--- src/rtl/demux_pkg.sv ---
// Shared definitions for the registered 1-to-N demultiplexer: FSM state
// encoding and default geometry.
package demux_pkg;
  localparam int WIDTH_DEF = 16;
  localparam int SW_DEF    = 4;

  typedef enum logic [1:0] {
    IDLE = 2'd0,
    FILL = 2'd1,
    DONE = 2'd2
  } state_t;
endpackage

--- src/rtl/demux1to16_reg_decoder4to16.sv ---
// Index to one-hot write mask; all zeros when en is low.
module decoder4to16 #(
  parameter int WIDTH = demux_pkg::WIDTH_DEF,
  parameter int SW    = demux_pkg::SW_DEF
) (
  input  logic             en,
  input  logic [SW-1:0]    index,
  output logic [WIDTH-1:0] mask
);
  for (genvar i = 0; i < WIDTH; i++) begin : g_line
    assign mask[i] = en && (index == SW'(i));
  end
endmodule

--- src/rtl/demux1to16_reg.sv ---
// Registered 1-to-WIDTH demux with a direct-write mode (sel) and an
// auto-fill frame mode that walks idx from 0 to WIDTH-1.
module demux1to16_reg
  import demux_pkg::*;
#(
  parameter int WIDTH = WIDTH_DEF,
  parameter int SW    = SW_DEF
) (
  input  logic             clk,
  input  logic             rst,
  input  logic             in,
  input  logic [SW-1:0]    sel,
  input  logic             wr_en,
  input  logic             start,
  output logic [WIDTH-1:0] out,
  output logic             busy,
  output logic             done,
  output logic [SW-1:0]    idx
);
  state_t           state;
  logic [SW-1:0]    wr_idx;
  logic             wr_ok;
  logic [WIDTH-1:0] mask;

  // start wins over a same-cycle direct write; DONE swallows writes
  assign wr_ok  = wr_en && ((state == IDLE && !start) || state == FILL);
  assign wr_idx = (state == FILL) ? idx : sel;

  decoder4to16 #(.WIDTH(WIDTH), .SW(SW)) u_dec (
    .en    (wr_ok),
    .index (wr_idx),
    .mask  (mask)
  );

  assign busy = (state == FILL);
  assign done = (state == DONE);

  always_ff @(posedge clk or posedge rst) begin
    if (rst) begin
      state <= IDLE;
      out   <= '0;
      idx   <= '0;
    end else begin
      case (state)
        IDLE: begin
          if (start) begin
            state <= FILL;
            out   <= '0;
            idx   <= '0;
          end else begin
            out <= (out & ~mask) | ({WIDTH{in}} & mask);
          end
        end
        FILL: begin
          out <= (out & ~mask) | ({WIDTH{in}} & mask);
          if (wr_en) begin
            idx <= idx + SW'(1);
            if (idx == SW'(WIDTH - 1)) state <= DONE;
          end
        end
        DONE:    state <= IDLE;
        default: state <= IDLE;
      endcase
    end
  end
endmodule

--- config.mk ---
export PLATFORM = ihp-sg13g2
export DESIGN_NAME = demux1to16_reg
export DESIGN_NICKNAME = d
export VERILOG_FILES = /design/src/rtl/demux_pkg.sv /design/src/rtl/demux1to16_reg_decoder4to16.sv /design/src/rtl/demux1to16_reg.sv
export SDC_FILE = /design/constraint.sdc
export NUM_CORES = 1
export LEC_CHECK = 0
export BUFFER_PORTS_ARGS = -buffer_cell sg13g2_buf_2
export CAP_MARGIN = 5
export CORE_MARGIN = 20
export CORE_UTILIZATION = 59
export DETAILED_ROUTE_END_ITERATION = 8
export GPL_TIMING_DRIVEN = 0
export PLACE_DENSITY = 0.95
export SYNTH_ARGS = -nofsm -noshare
export SYNTH_HDL_FRONTEND = slang
export SYNTH_SLANG_ARGS = --single-unit
--- constraint.sdc ---
create_clock -name clk -period 2.8 [get_ports clk]
set_input_delay 0.56 -clock clk [delete_from_list [all_inputs] [get_ports clk]]
set_output_delay 0.56 -clock clk [all_outputs]
set_load 0.03 [all_outputs]
# After elaboration in Yosys (flattened, before gate mapping)

Index checks and enable logic that the tools add are counted.

Reduce and logical (&&, ||, !) cells: 25
Add/sub/neg operators: 1
Bitwise logic cells: 4
Eq/ne operators: 21
Muxes and demuxes: 10

Operator list:

| operator              | number |
|---|---|
| $eq A4 B4 Y1 const B  | 9 |
| $and A16 B16 Y16      | 2 |
| $pmux W16 S2          | 1 |
| $logic_and A1 B1 Y1   | 18 |
| $eq A4 B3 Y1 const B  | 4 |
| $mux W16              | 1 |
| $not A16 Y16          | 1 |
| $or A16 B16 Y16       | 1 |
| $mux W4               | 3 |
| $eq A4 B2 Y1 const B  | 2 |
| $pmux W4 S2           | 1 |
| $mux W2               | 3 |
| $reduce_and A3 Y1     | 2 |
| $add A4 B1 Y4 const B | 1 |
| $eq A4 B1 Y1 const B  | 1 |
| $logic_not A4 Y1      | 1 |
| $ne A2 B2 Y1 const B  | 2 |
| $pmux W2 S2           | 1 |
| $eq A2 B1 Y1 const B  | 1 |
| $eq A2 B2 Y1 const B  | 1 |
| $logic_not A2 Y1      | 1 |
| $ne A2 B1 Y1 const B  | 1 |
| $reduce_bool A2 Y1    | 1 |
| $logic_not A1 Y1      | 1 |
| $logic_or A1 B1 Y1    | 1 |

Flip-flop bits (word level): 22
Output and inout port bits: 22
Logic and storage cells: 64
Input bits: 9

# Longest topological paths before layout

Gate-level depths: netlist of run 1.

Word-level depth: 10
Mapped depth: 8
Depth with buffers taken out: 5

# Hierarchy

A second synthesis of run 1 with hierarchy kept.

Cells, all modules: 136
Area total of the unflattened synthesis: 2385.9 um^2

By module, submodules not included:

| module         | area an instance (um^2) | cells an instance | times used | sequential area each (um^2) |
|---|---|---|---|---|
| demux1to16_reg | 2171.8                  | 113               | 1          | 1077.8 |
| decoder4to16   | 214.1                   | 23                | 1          | 0.0 |

# Worst setup path before layout of run 1

No wires, ideal clock.

Kind: input to register
From: in start
To: reg out[14]
Data arrival time: 1.232 ns
Data required time: 2.682 ns
Cell stages on the path: 5
Setup time: 0.118 ns
Path slack: 1.450 ns
Buffers on the path: 0
Cell sequence: or3_1 -> a221oi_1 -> and3_1 -> nand2_1 -> nand2_1

Word-level cells in the longest chain between the ends: 10
Elaborated cells between the ends (all ways): 11
Classes of those cells: mux (2); bitwise (4); reduce/logical (5)

RTL lines:

| what                 | line                                       | text |
|---|---|---|
| from (decl)          | demux1to16_reg.sv:14                       | `input logic start,` |
| $logic_not A1 Y1     | demux1to16_reg.sv:26                       | `assign wr_ok = wr_en && ((state == IDLE && !start) \|\| state == FILL);` |
| $logic_and A1 B1 Y1  | demux1to16_reg.sv:26                       |  |
| $logic_or A1 B1 Y1   | demux1to16_reg.sv:26                       |  |
| $logic_and A1 B1 Y1  | demux1to16_reg.sv:26                       |  |
| $logic_and A1 B1 Y1  | demux1to16_reg_decoder4to16.sv:11          | `assign mask[i] = en && (index == SW'(i));` |
| $not A16 Y16         | demux1to16_reg.sv:51, demux1to16_reg.sv:55 |  |
| $and A16 B16 Y16     | demux1to16_reg.sv:51, demux1to16_reg.sv:55 |  |
| $or A16 B16 Y16      | demux1to16_reg.sv:51, demux1to16_reg.sv:55 |  |
| $mux W16             | demux1to16_reg.sv:46                       | `if (start) begin` |
| $pmux W16 S2 (*)     | demux1to16_reg.sv:44                       | `case (state)` |
| to (signal assigned) | demux1to16_reg.sv:51                       | `out <= (out & ~mask) \| ({WIDTH{in}} & mask);` |
| to (signal assigned) | demux1to16_reg.sv:55                       | `out <= (out & ~mask) \| ({WIDTH{in}} & mask);` |
| to (decl)            | demux1to16_reg.sv:15                       | `output logic [WIDTH-1:0] out,` |

Every way passes the cells marked *; elsewhere a longest branch is shown, timed or not.
A chain may end at the register's enable or synchronous reset.

# Final worst setup path of run 1

From: reg state[1]
To: out busy

Word-level cells in the longest chain between the ends: 1

RTL lines:

| what                   | line                 | text |
|---|---|---|
| from (decl)            | demux1to16_reg.sv:20 | `state_t state;` |
| from (signal assigned) | demux1to16_reg.sv:40 | `state <= IDLE;` |
| from (signal assigned) | demux1to16_reg.sv:47 | `state <= FILL;` |
| from (signal assigned) | demux1to16_reg.sv:58 | `if (idx == SW'(WIDTH - 1)) state <= DONE;` |
| $eq A2 B1 Y1           | demux1to16_reg.sv:35 | `assign busy = (state == FILL);` |
| to (decl)              | demux1to16_reg.sv:16 | `output logic busy,` |

Every way passes these cells.

==> flow_summary.ini, run 1 <==
[routing]
wirelength_um = 5270
vias = 1361
drt_iter0_markers = 216
ant_nets = 0
wl_per_cell_um = 24.9
viasPerCell = 6.42
drcViolationCount = 0
drt_pass1_iterations = 4

[timing]
finalSetupViolCount = 0
tns_ns = 0
fin_crit_sh_pct = 57.0
rsz0062_at_grt = false
worst_clock_skew_ns = 0.0184
report.final.hold_viol_count = 0
min_period_ns = 1.60
drv_fanout = 0
slew_headroom_pct = 87.5
final_max_slew_viol_count = 0
tightest_slew_ns = 0.313
fmaxAchievable_mhz = 626
setup_ws_ns = 1.20

[critical_path]
reg2reg_from = state[1]
setup.worst_path.end_class = primary output
crit_type = flop to primary output
cp.arrival_ns = 1.04
ff2ff_setup_slack_ns = 1.29
rr_endpoint = out[9]
r2r_cells = 10
cp-start-kind = flop
required_ns = 2.24
cp_max_fo = 8

[clocking]
cts_root_buffer = buf_2
postCtsSetupBuffers = 0
numCtsBuffers = 5
holdBufCountCts = 0
cts_max_level = 2
clk_latency_ns = 0.21
clk_pin_slew_ns = 0.08
cts_tree = built
cts.sinks = 22
ctsResizeCount = 0
clockBufferDepth = 2

[synth]
ys_ff_latch = 22
ys_warn_count = 1
postSynthCellCount = 163
yosysSeqAreaShare_pct = 44.8
synth.distinct_cells = 25
syn-num-nets = 172
synth_flop_cell = dfrbpq_1
mappedNetlistArea_um2 = 2410
syn-mean-instance-area_um2 = 14.8

[final_layout]
final_common_cell = buf_2
regArea_um2 = 1080
fin_nets = 221
final_area_um2 = 2820
multi_input_area_um2 = 1140
area_growth_pct = 17.2
layout_common_cells = buf_2 (35), dfrbpq_1 (22), nand2_1 (21), o21ai_1 (21), inv_1 (16)
fillers = 194
layout-drive-gt1-share_pct = 18.9
n_antenna_cell = 0

[power_and_ir_drop]
power_density_nw_per_um2 = 472
power_leakage_nw = 78.8
ir_drop_uv = 3590

[floorplan]
dieWidth_um = 104
taps = 0
io_pins = 31
die-height_um = 104
rows = 16
die_area_um2 = 10800
core_area_um2 = 3830
initial_core_util_pct = 62.8

[min_path]
holdCritStartpoint = out[5]
min_path_cells = 2
hold_path_class = flop to flop
holdPathEnd = out[5]

[job]
drv_cap = 0

[grt]
grt_max_degree = 9
first_global_vias = 1296
grt_pass1_wl_um = 8490
antenna_found_initial = 0
grt.total_usage_pct = 7.16
overflow = 0

[placement]
hpwl_um = 4310
numPortBuffers = 29
post-place-ws_ns = 1.16
dpl_cell_area_um2 = 2770
gp_congestion = 0.513

[status]
status = finished, final reports clean
==> where the power goes <==
group	switching, mW	internal, mW
clock network	0.0706	0.0380
registers	0.0510	0.589
logic	0.365	0.219
total	0.487	0.846
==> cells by family after synthesis <==
family,after synthesis,synth area share [%]
compound gates,49,20.0
buf+inv,21,7.69
flops,22,44.8
mux,5,3.84
simple gates,66,23.7
==> worst max path at each step <==
stage,startpoint,to,slack (ns),cells after the start
global route,state[1],busy,1.12,6
detailed placement,wr_en,out[2],1.16,7
global placement,start,out[14],1.28,6
CTS,state[1],busy,1.21,6
floorplan,start,out[14],1.45,5
finish,state[1],busy,1.20,6
==> Yosys cell counts, types with 4 or more instances <==
cell,instances,area [um2]
dfrbpq_1,22,1080
nand2_1,21,152
o21ai_1,21,191
a21oi_1,15,136
inv_1,14,76.2
nand2b_1,8,72.6
nand3_1,8,72.6
nor2_1,7,50.8
a21o_1,6,76.2
a22oi_1,6,65.1
nor2b_1,5,45.4
and2_1,4,36.3
mux2_1,4,72.6
nand4_1,4,43.5
==> area by class of cell <==
| type | count | share of cell area, % |
|---|---|---|
| Multi-Input combinational cell | 120 | 40.6 |
| Sequential cell | 22 | 38.2 |
| Timing Repair Buffer | 42 | 12.7 |
| Buffer | 7 | 3.86 |
| Inverter | 14 | 2.70 |
| Clock buffer | 5 | 1.61 |
| Clock inverter | 2 | 0.386 |
==> stage by stage <==
stage	hold WS [ns]	cells	power [mW]	utilization, %
2_1_floorplan	0.363	163	1.03	-
3_3_place_gp	0.281	192	1.18	69.7
3_5_place_dp	0.290	205	1.23	72.2
4_1_cts	0.306	212	1.34	73.6
5_1_grt	0.324	212	1.41	73.6
6_report	0.305	212	1.33	73.6
==> layer usage <==
layer   vias up  share of wire (%)  track usage [%]  wire length (um)
Metal1      676                  -                -                 -
Metal2      587                 54             20.6              2840
Metal3       96                 38             9.45              2020
Metal4        2                7.7            0.137               407
Metal5        -              0.057                0                 3
==> registers in the layout, indices dropped and copies added, names as in the netlist <==
name / cells
idx: 4
out: 16
state: 2
==> worst max-delay path: stages (launching register included) <==
cell	delay (ns)
dfrbpq_1	0.22
buf_8	0.08
buf_1	0.15
nand2b_1	0.12
buf_4	0.12
inv_1	0.04
buf_2	0.11
(Power assumes the default switching activity.)
==> inputs of run 2 (changes only) <==
--- a/config.mk
+++ b/config.mk
@@ -5,13 +5,14 @@
 export SDC_FILE = /design/constraint.sdc
 export NUM_CORES = 1
 export LEC_CHECK = 0
+export ABC_AREA = 1
 export BUFFER_PORTS_ARGS = -buffer_cell sg13g2_buf_2
 export CAP_MARGIN = 5
 export CORE_MARGIN = 20
-export CORE_UTILIZATION = 59
+export CORE_UTILIZATION = 55
 export DETAILED_ROUTE_END_ITERATION = 8
 export GPL_TIMING_DRIVEN = 0
-export PLACE_DENSITY = 0.95
+export PLACE_DENSITY = 0.9
 export SYNTH_ARGS = -nofsm -noshare
 export SYNTH_HDL_FRONTEND = slang
 export SYNTH_SLANG_ARGS = --single-unit
==> constraint.sdc (replaced) <==
create_clock -name clk -period 1.5 [get_ports clk]
set_input_delay 0.3 -clock clk [delete_from_list [all_inputs] [get_ports clk]]
set_output_delay 0.3 -clock clk [all_outputs]
set_load 0.03 [all_outputs]
==> run 2 against run 1 <==
Cell count rose by 16%. Critical path depth increased by 5. Setup slack worse by 1.1 ns. Flip-flop and latch count unchanged. Largest power group is now combinational cells.
==> flow_summary.ini, run 2 <==
[routing]
drcViolationCount = 0
drt_pass1_iterations = 4
viasPerCell = 5.42
wl_per_cell_um = 18.5
metal2Wirelength_um = 2510
dr_wl_metal4_um = 90
drt_iter0_markers = 87
ant_nets = 0
vias = 1327
dr_wl_metal3_um = 1940
wirelength_um = 4540

[critical_path]
required_ns = 1.58
path_buf_inv = 3
crit_slowest_cell = dfrbpq_1
r2r_cells = 11
path_cells = buf_16 -> buf_2 -> nor2_2 -> buf_2 -> nand2_1 -> o21ai_1 -> nor2_2 -> nand2_1 -> nand2b_1 -> nand3_1 -> nand2_1
cp_max_fo = 8
crit_type = flop to flop
critPathMaxStageDelay_ns = 0.24
ff2ff_setup_slack_ns = 0.15
setup.worst_path.end_class = flop
reg2reg_from = state[1]
cp_common_cell = nand2_1
rr_endpoint = out[9]
cp-start-kind = flop
cp.arrival_ns = 1.43
cp_top_family = simple AND/OR/NAND/NOR gates

[floorplan]
dieWidth_um = 108
die_area_um2 = 11600
initial_core_util_pct = 58.6
io_pins = 31
rows = 17
core_area_um2 = 4320
die-height_um = 108
taps = 0

[placement]
hpwl_um = 3570
dpl.cell_count = 238
dpl_cell_area_um2 = 2870
post-place-ws_ns = 0.0652
numPortBuffers = 30
gp_congestion = 0.488

[power_and_ir_drop]
ir_drop_uv = 13200
sequentialPowerShare_pct = 45.6
power_density_nw_per_um2 = 936
power_leakage_nw = 101
swShare_pct = 39.5
internal_power_mw = 1.66
finalPower_mw = 2.75
power_frac_clock_pct = 7.0
comb_power_share_pct = 47.4
p_switching_mw = 1.09

[clocking]
clockBufferDepth = 2
postCtsSetupBuffers = 0
cts_max_level = 2
cts_tree = built
cts_root_buffer = buf_2
holdBufCountCts = 0
cts.sinks = 22
numCtsBuffers = 5
clk_latency_ns = 0.19
clk_pin_slew_ns = 0.06
ctsResizeCount = 0

[synth]
post-synth-top-area-cell = dfrbpq_1
synth_top_area_share_pct = 42.6
syn-mean-instance-area_um2 = 12.8
postSynthCellCount = 198
yosysMostFrequentCell = nand2_1
synth.distinct_cells = 18
ys_top_cells_by_count = nand2_1 (75), nand3_1 (34), dfrbpq_1 (22)
ys_top_cells_by_area = dfrbpq_1 (43%), nand2_1 (22%), nand3_1 (12%), inv_1 (4.3%), nand2b_1 (3.6%)
ys_warn_count = 1
synth_flop_cell = dfrbpq_1
syn-num-nets = 207
mappedNetlistArea_um2 = 2530
yosysSeqAreaShare_pct = 42.6
ys_ff_latch = 22

[grt]
overflow = 0
grt_max_degree = 9
grt.total_usage_pct = 6.05
grt.busiest_layer = Metal2
first_global_vias = 1334
grt_use_metal3_pct = 9.23
metal2_usage_pct = 15.8
use_metal4_pct = 0
antenna_found_initial = 0
grt_pass1_wl_um = 7700

[timing]
min_period_ns = 1.35
slew_headroom_pct = 90.9
finalSetupViolCount = 0
fmaxAchievable_mhz = 740
rsz0062_at_grt = false
drv_fanout = 0
worst_clock_skew_ns = 0.00473
setup_ws_ns = 0.149
report.final.hold_viol_count = 0
final_max_slew_viol_count = 0
tightest_slew_ns = 0.228
fin_crit_sh_pct = 90.1
tns_ns = 0

[final_layout]
largest_reg_flops = 16
layout-drive-gt1-share_pct = 23.3
fin_nets = 254
n_antenna_cell = 0
layout_common_cells = nand2_1 (75), buf_2 (38), nand3_1 (34)
top_register = out
final_area_um2 = 2930
area_growth_pct = 16.0
reg_top3 = out x16, idx x4, state x2
final_common_cell = nand2_1
layout.cells.non_filler = 245
fillers = 231

[min_path]
hold_path_class = flop to flop
holdCritStartpoint = out[14]
min_path_cells = 2
holdPathEnd = out[14]

[job]
drv_cap = 0

[status]
status = finished, final reports clean
==> run 2: cell count changes after synthesis, moves of 3 or more <==
cell	delta
a21o_1	-6
nor2_2	+8
inv_1	+6
mux2_1	-4
a21oi_1	-14
buf_8	-3
nor2b_1	-5
nor2_1	-4
nand3_1	+26
nand2_2	+5
nand2_1	+54
and2_1	-4
o21ai_1	-16
nand4_1	-4
==> run 2: how the worst max path moves through the flow <==
stage,slack (ns),to,cells past startpoint,from
2_1_floorplan,0.37,out[5],10,state[1]
3_3_place_gp,0.27,out[5],10,start
3_5_place_dp,0.07,out[9],11,state[1]
4_1_cts,0.04,out[9],11,state[1]
5_1_grt,0.03,out[0],12,state[1]
6_report,0.15,out[9],11,state[1]
==> run 2: power by group through the flow <==
stage / logic (mW) / registers [mW] / clock network, mW
CTS: 1.30 / 1.26 / 0.197
floorplan: 0.730 / 1.45 / 0
finish: 1.30 / 1.25 / 0.192
global route: 1.46 / 1.28 / 0.220
global placement: 1.25 / 1.26 / 0
detailed placement: 1.30 / 1.27 / 0
==> run 2: cell type report <==
type	instances	area, um2	share of cell area (%)
multi-input cells	149	1250	42.5
flip-flops and latches	22	1080	36.7
repair buffers	40	348	11.9
inverters	23	134	4.58
plain buffers	4	68.9	2.35
clock buffers	5	45.4	1.55
clock inverters	2	10.9	0.371
==> run 2: cells by family after synthesis <==
| kind of cell | Yosys count | synth area share [%] |
|---|---|---|
| and+or+nand+nor | 139 | 45.5 |
| DFF | 22 | 42.6 |
| AOI/OAI and AO/OA | 10 | 3.87 |
| buffers and inverters | 27 | 8.03 |
==> run 2: routing by layer <==
metal,up-vias,share of wire [%]
Metal3,23,43
Metal4,0,2.0
Metal5,-,0
Metal2,565,55
Metal1,739,-
==> run 2: per-stage QoR <==
step           hold WS, ns  util, %
2_1_floorplan        0.350        -
3_5_place_dp         0.291     66.6
3_3_place_gp         0.287     64.9
4_1_cts              0.310     67.9
6_report             0.306     67.9
5_1_grt              0.341     67.9
==> run 2: worst min-delay path: cells and delay by family (launching register included) <==
kind             cells  cell delay [ns]
flip-flops           1             0.20
AND/OR/NAND/NOR      2             0.08
==> inputs of run 3 (changes only) <==
--- a/config.mk
+++ b/config.mk
@@ -9,10 +9,10 @@
 export BUFFER_PORTS_ARGS = -buffer_cell sg13g2_buf_2
 export CAP_MARGIN = 5
 export CORE_MARGIN = 20
-export CORE_UTILIZATION = 55
+export CORE_UTILIZATION = 50
 export DETAILED_ROUTE_END_ITERATION = 8
 export GPL_TIMING_DRIVEN = 0
-export PLACE_DENSITY = 0.9
+export PLACE_DENSITY = 0.86
 export SYNTH_ARGS = -nofsm -noshare
 export SYNTH_HDL_FRONTEND = slang
 export SYNTH_SLANG_ARGS = --single-unit
==> constraint.sdc (replaced) <==
create_clock -name clk -period 1.2 [get_ports clk]
set_input_delay 0.24 -clock clk [delete_from_list [all_inputs] [get_ports clk]]
set_output_delay 0.24 -clock clk [all_outputs]
set_load 0.03 [all_outputs]
==> run 3 against run 2 <==
Die area increased by 6.2%. Setup slack got worse by 0.14 ns. Clock-buffer cell count unchanged. Register-to-register slack got worse by 0.14 ns. Sequential power increased by 25%. Critical path type unchanged. Critical endpoint is now out[8]. Highest routed layer is now Metal5.
==> flow_summary.ini, run 3 (synthesized netlist as in run 2, its figures left out) <==
[status]
status = finished, final reports clean

[floorplan]
taps = 0
die_area_um2 = 12300
die-height_um = 111
io_pins = 31
initial_core_util_pct = 52.7
core_area_um2 = 4800
rows = 18
dieWidth_um = 111

[final_layout]
top_register = out
area_growth_pct = 25.5
layout-drive-gt1-share_pct = 28.7
largest_reg_flops = 16
utilization_pct = 66.1
layout_common_cells = nand2_1 (63), nand3_1 (34), buf_2 (32)
fin_nets = 270
final_common_cell = nand2_1
n_antenna_cell = 0
fillers = 258
layout.cells.non_filler = 261
reg_top3 = out x16, idx x4, state x2

[clocking]
cts_root_buffer = buf_4
cts.sinks = 22
numCtsBuffers = 5
clk_pin_slew_ns = 0.05
cts_tree = built
clk_latency_ns = 0.19
cts_max_level = 2
clockBufferDepth = 2

[timing]
fmaxAchievable_mhz = 841
finalSetupViolCount = 0
min_period_ns = 1.19
worst_clock_skew_ns = 0.00862
rsz0062_at_grt = true
drv_fanout = 0
report.final.hold_viol_count = 0
final_max_slew_viol_count = 0
slew_headroom_pct = 90.5
fin_crit_sh_pct = 99.0
tightest_slew_ns = 0.237

[job]
drv_cap = 0

[routing]
drt_iter0_markers = 68
ant_nets = 0
wirelength_um = 5190
wl_per_cell_um = 19.9
drcViolationCount = 0
viasPerCell = 5.48
drt_pass1_iterations = 4
vias = 1430

[power_and_ir_drop]
power_leakage_nw = 119
ir_drop_uv = 12900
finalPower_mw = 3.80
power_density_nw_per_um2 = 1200

[grt]
grt_pass1_wl_um = 8020
metal2_usage_pct = 15.0
grt.total_usage_pct = 5.79
grt_use_metal3_pct = 8.94
grt.busiest_layer = Metal2
use_metal4_pct = 0
overflow = 0
first_global_vias = 1393
antenna_found_initial = 0
grt_max_degree = 9

[critical_path]
crit_end = out[8]
critPathLaunch = state[1]
path_cells = buf_8 -> nor2_2 -> buf_8 -> nand2_2 -> nand2_2 -> nand2_2 -> nor2b_2 -> nand2_1 -> nand2_1 -> nand3_1 -> nand2_1
reg2reg_from = state[1]
crit_type = flop to flop
rr_endpoint = out[8]
cp-start-kind = flop
ff2ff_setup_slack_ns = 0.01
required_ns = 1.28
crit_slowest_cell = dfrbpq_2
setup.worst_path.end_class = flop
cp_max_fo = 8
cp.arrival_ns = 1.27
r2r_cells = 11
critPathMaxStageDelay_ns = 0.20

[placement]
dpl.cell_count = 238
numPortBuffers = 30
gp_congestion = 0.506
hpwl_um = 3710

[min_path]
hold_path_class = flop to flop
==> run 3: metrics by stage <==
step	setup TNS (ns)	hold WS [ns]	cell area (um2)	worst slack [ns]
after floorplan	0	0.350	2530	0.0738
after global placement	0	0.289	2800	0.0315
after detailed placement	-3.46	0.290	2870	-0.228
after CTS	0	0.302	3000	0.0146
after global routing	-0.563	0.314	3170	-0.0951
final	0	0.300	3170	0.0115
==> run 3: what timing repair did <==
item / CTS / global route
setup endpoints to repair: 19 / 19
setup buffers: 4 / 13
endpoints found under the hold margin: 0 / 0
hold buffers: 0 / 0
gates resized for setup: 9 / 12
pin swaps: 3 / 9
==> run 3: layout make-up <==
type | count | area [um2] | share of cell area (%)
Buffer | 3 | 23.6 | 0.743
Clock buffer | 5 | 72.6 | 2.29
Clock inverter | 2 | 10.9 | 0.343
Inverter | 23 | 134 | 4.23
Multi-Input combinational cell | 149 | 1300 | 40.9
Sequential cell | 22 | 1080 | 34.1
Timing Repair Buffer | 57 | 552 | 17.4
==> run 3: worst min path at each step <==
| stage | startpoint | endpoint | slack, ns | cells after the start |
|---|---|---|---|---|
| after floorplan | state[0] | state[0] | 0.35 | 2 |
| after detailed placement | out[14] | out[14] | 0.29 | 2 |
| after global routing | out[14] | out[14] | 0.31 | 2 |
| after CTS | out[14] | out[14] | 0.30 | 2 |
| after global placement | out[14] | out[14] | 0.29 | 2 |
| final | out[14] | out[14] | 0.30 | 2 |
==> run 3: critical path, delay by kind of cell (launching register included) <==
family | cells | cell delay, ns
flops | 1 | 0.20
buf+inv | 2 | 0.18
simple gates | 9 | 0.69
==> run 3: metal layers <==
layer	vias to the layer above	routed length, um
Metal2	620	2770
Metal1	769	-
Metal5	-	5
Metal3	39	2220
Metal4	2	192
==> run 3: power breakdown <==
group / internal, mW / switching (mW) / total (mW)
sequential: 1.41 / 0.141 / 1.56
clock: 0.159 / 0.165 / 0.324
combinational: 0.739 / 1.18 / 1.92
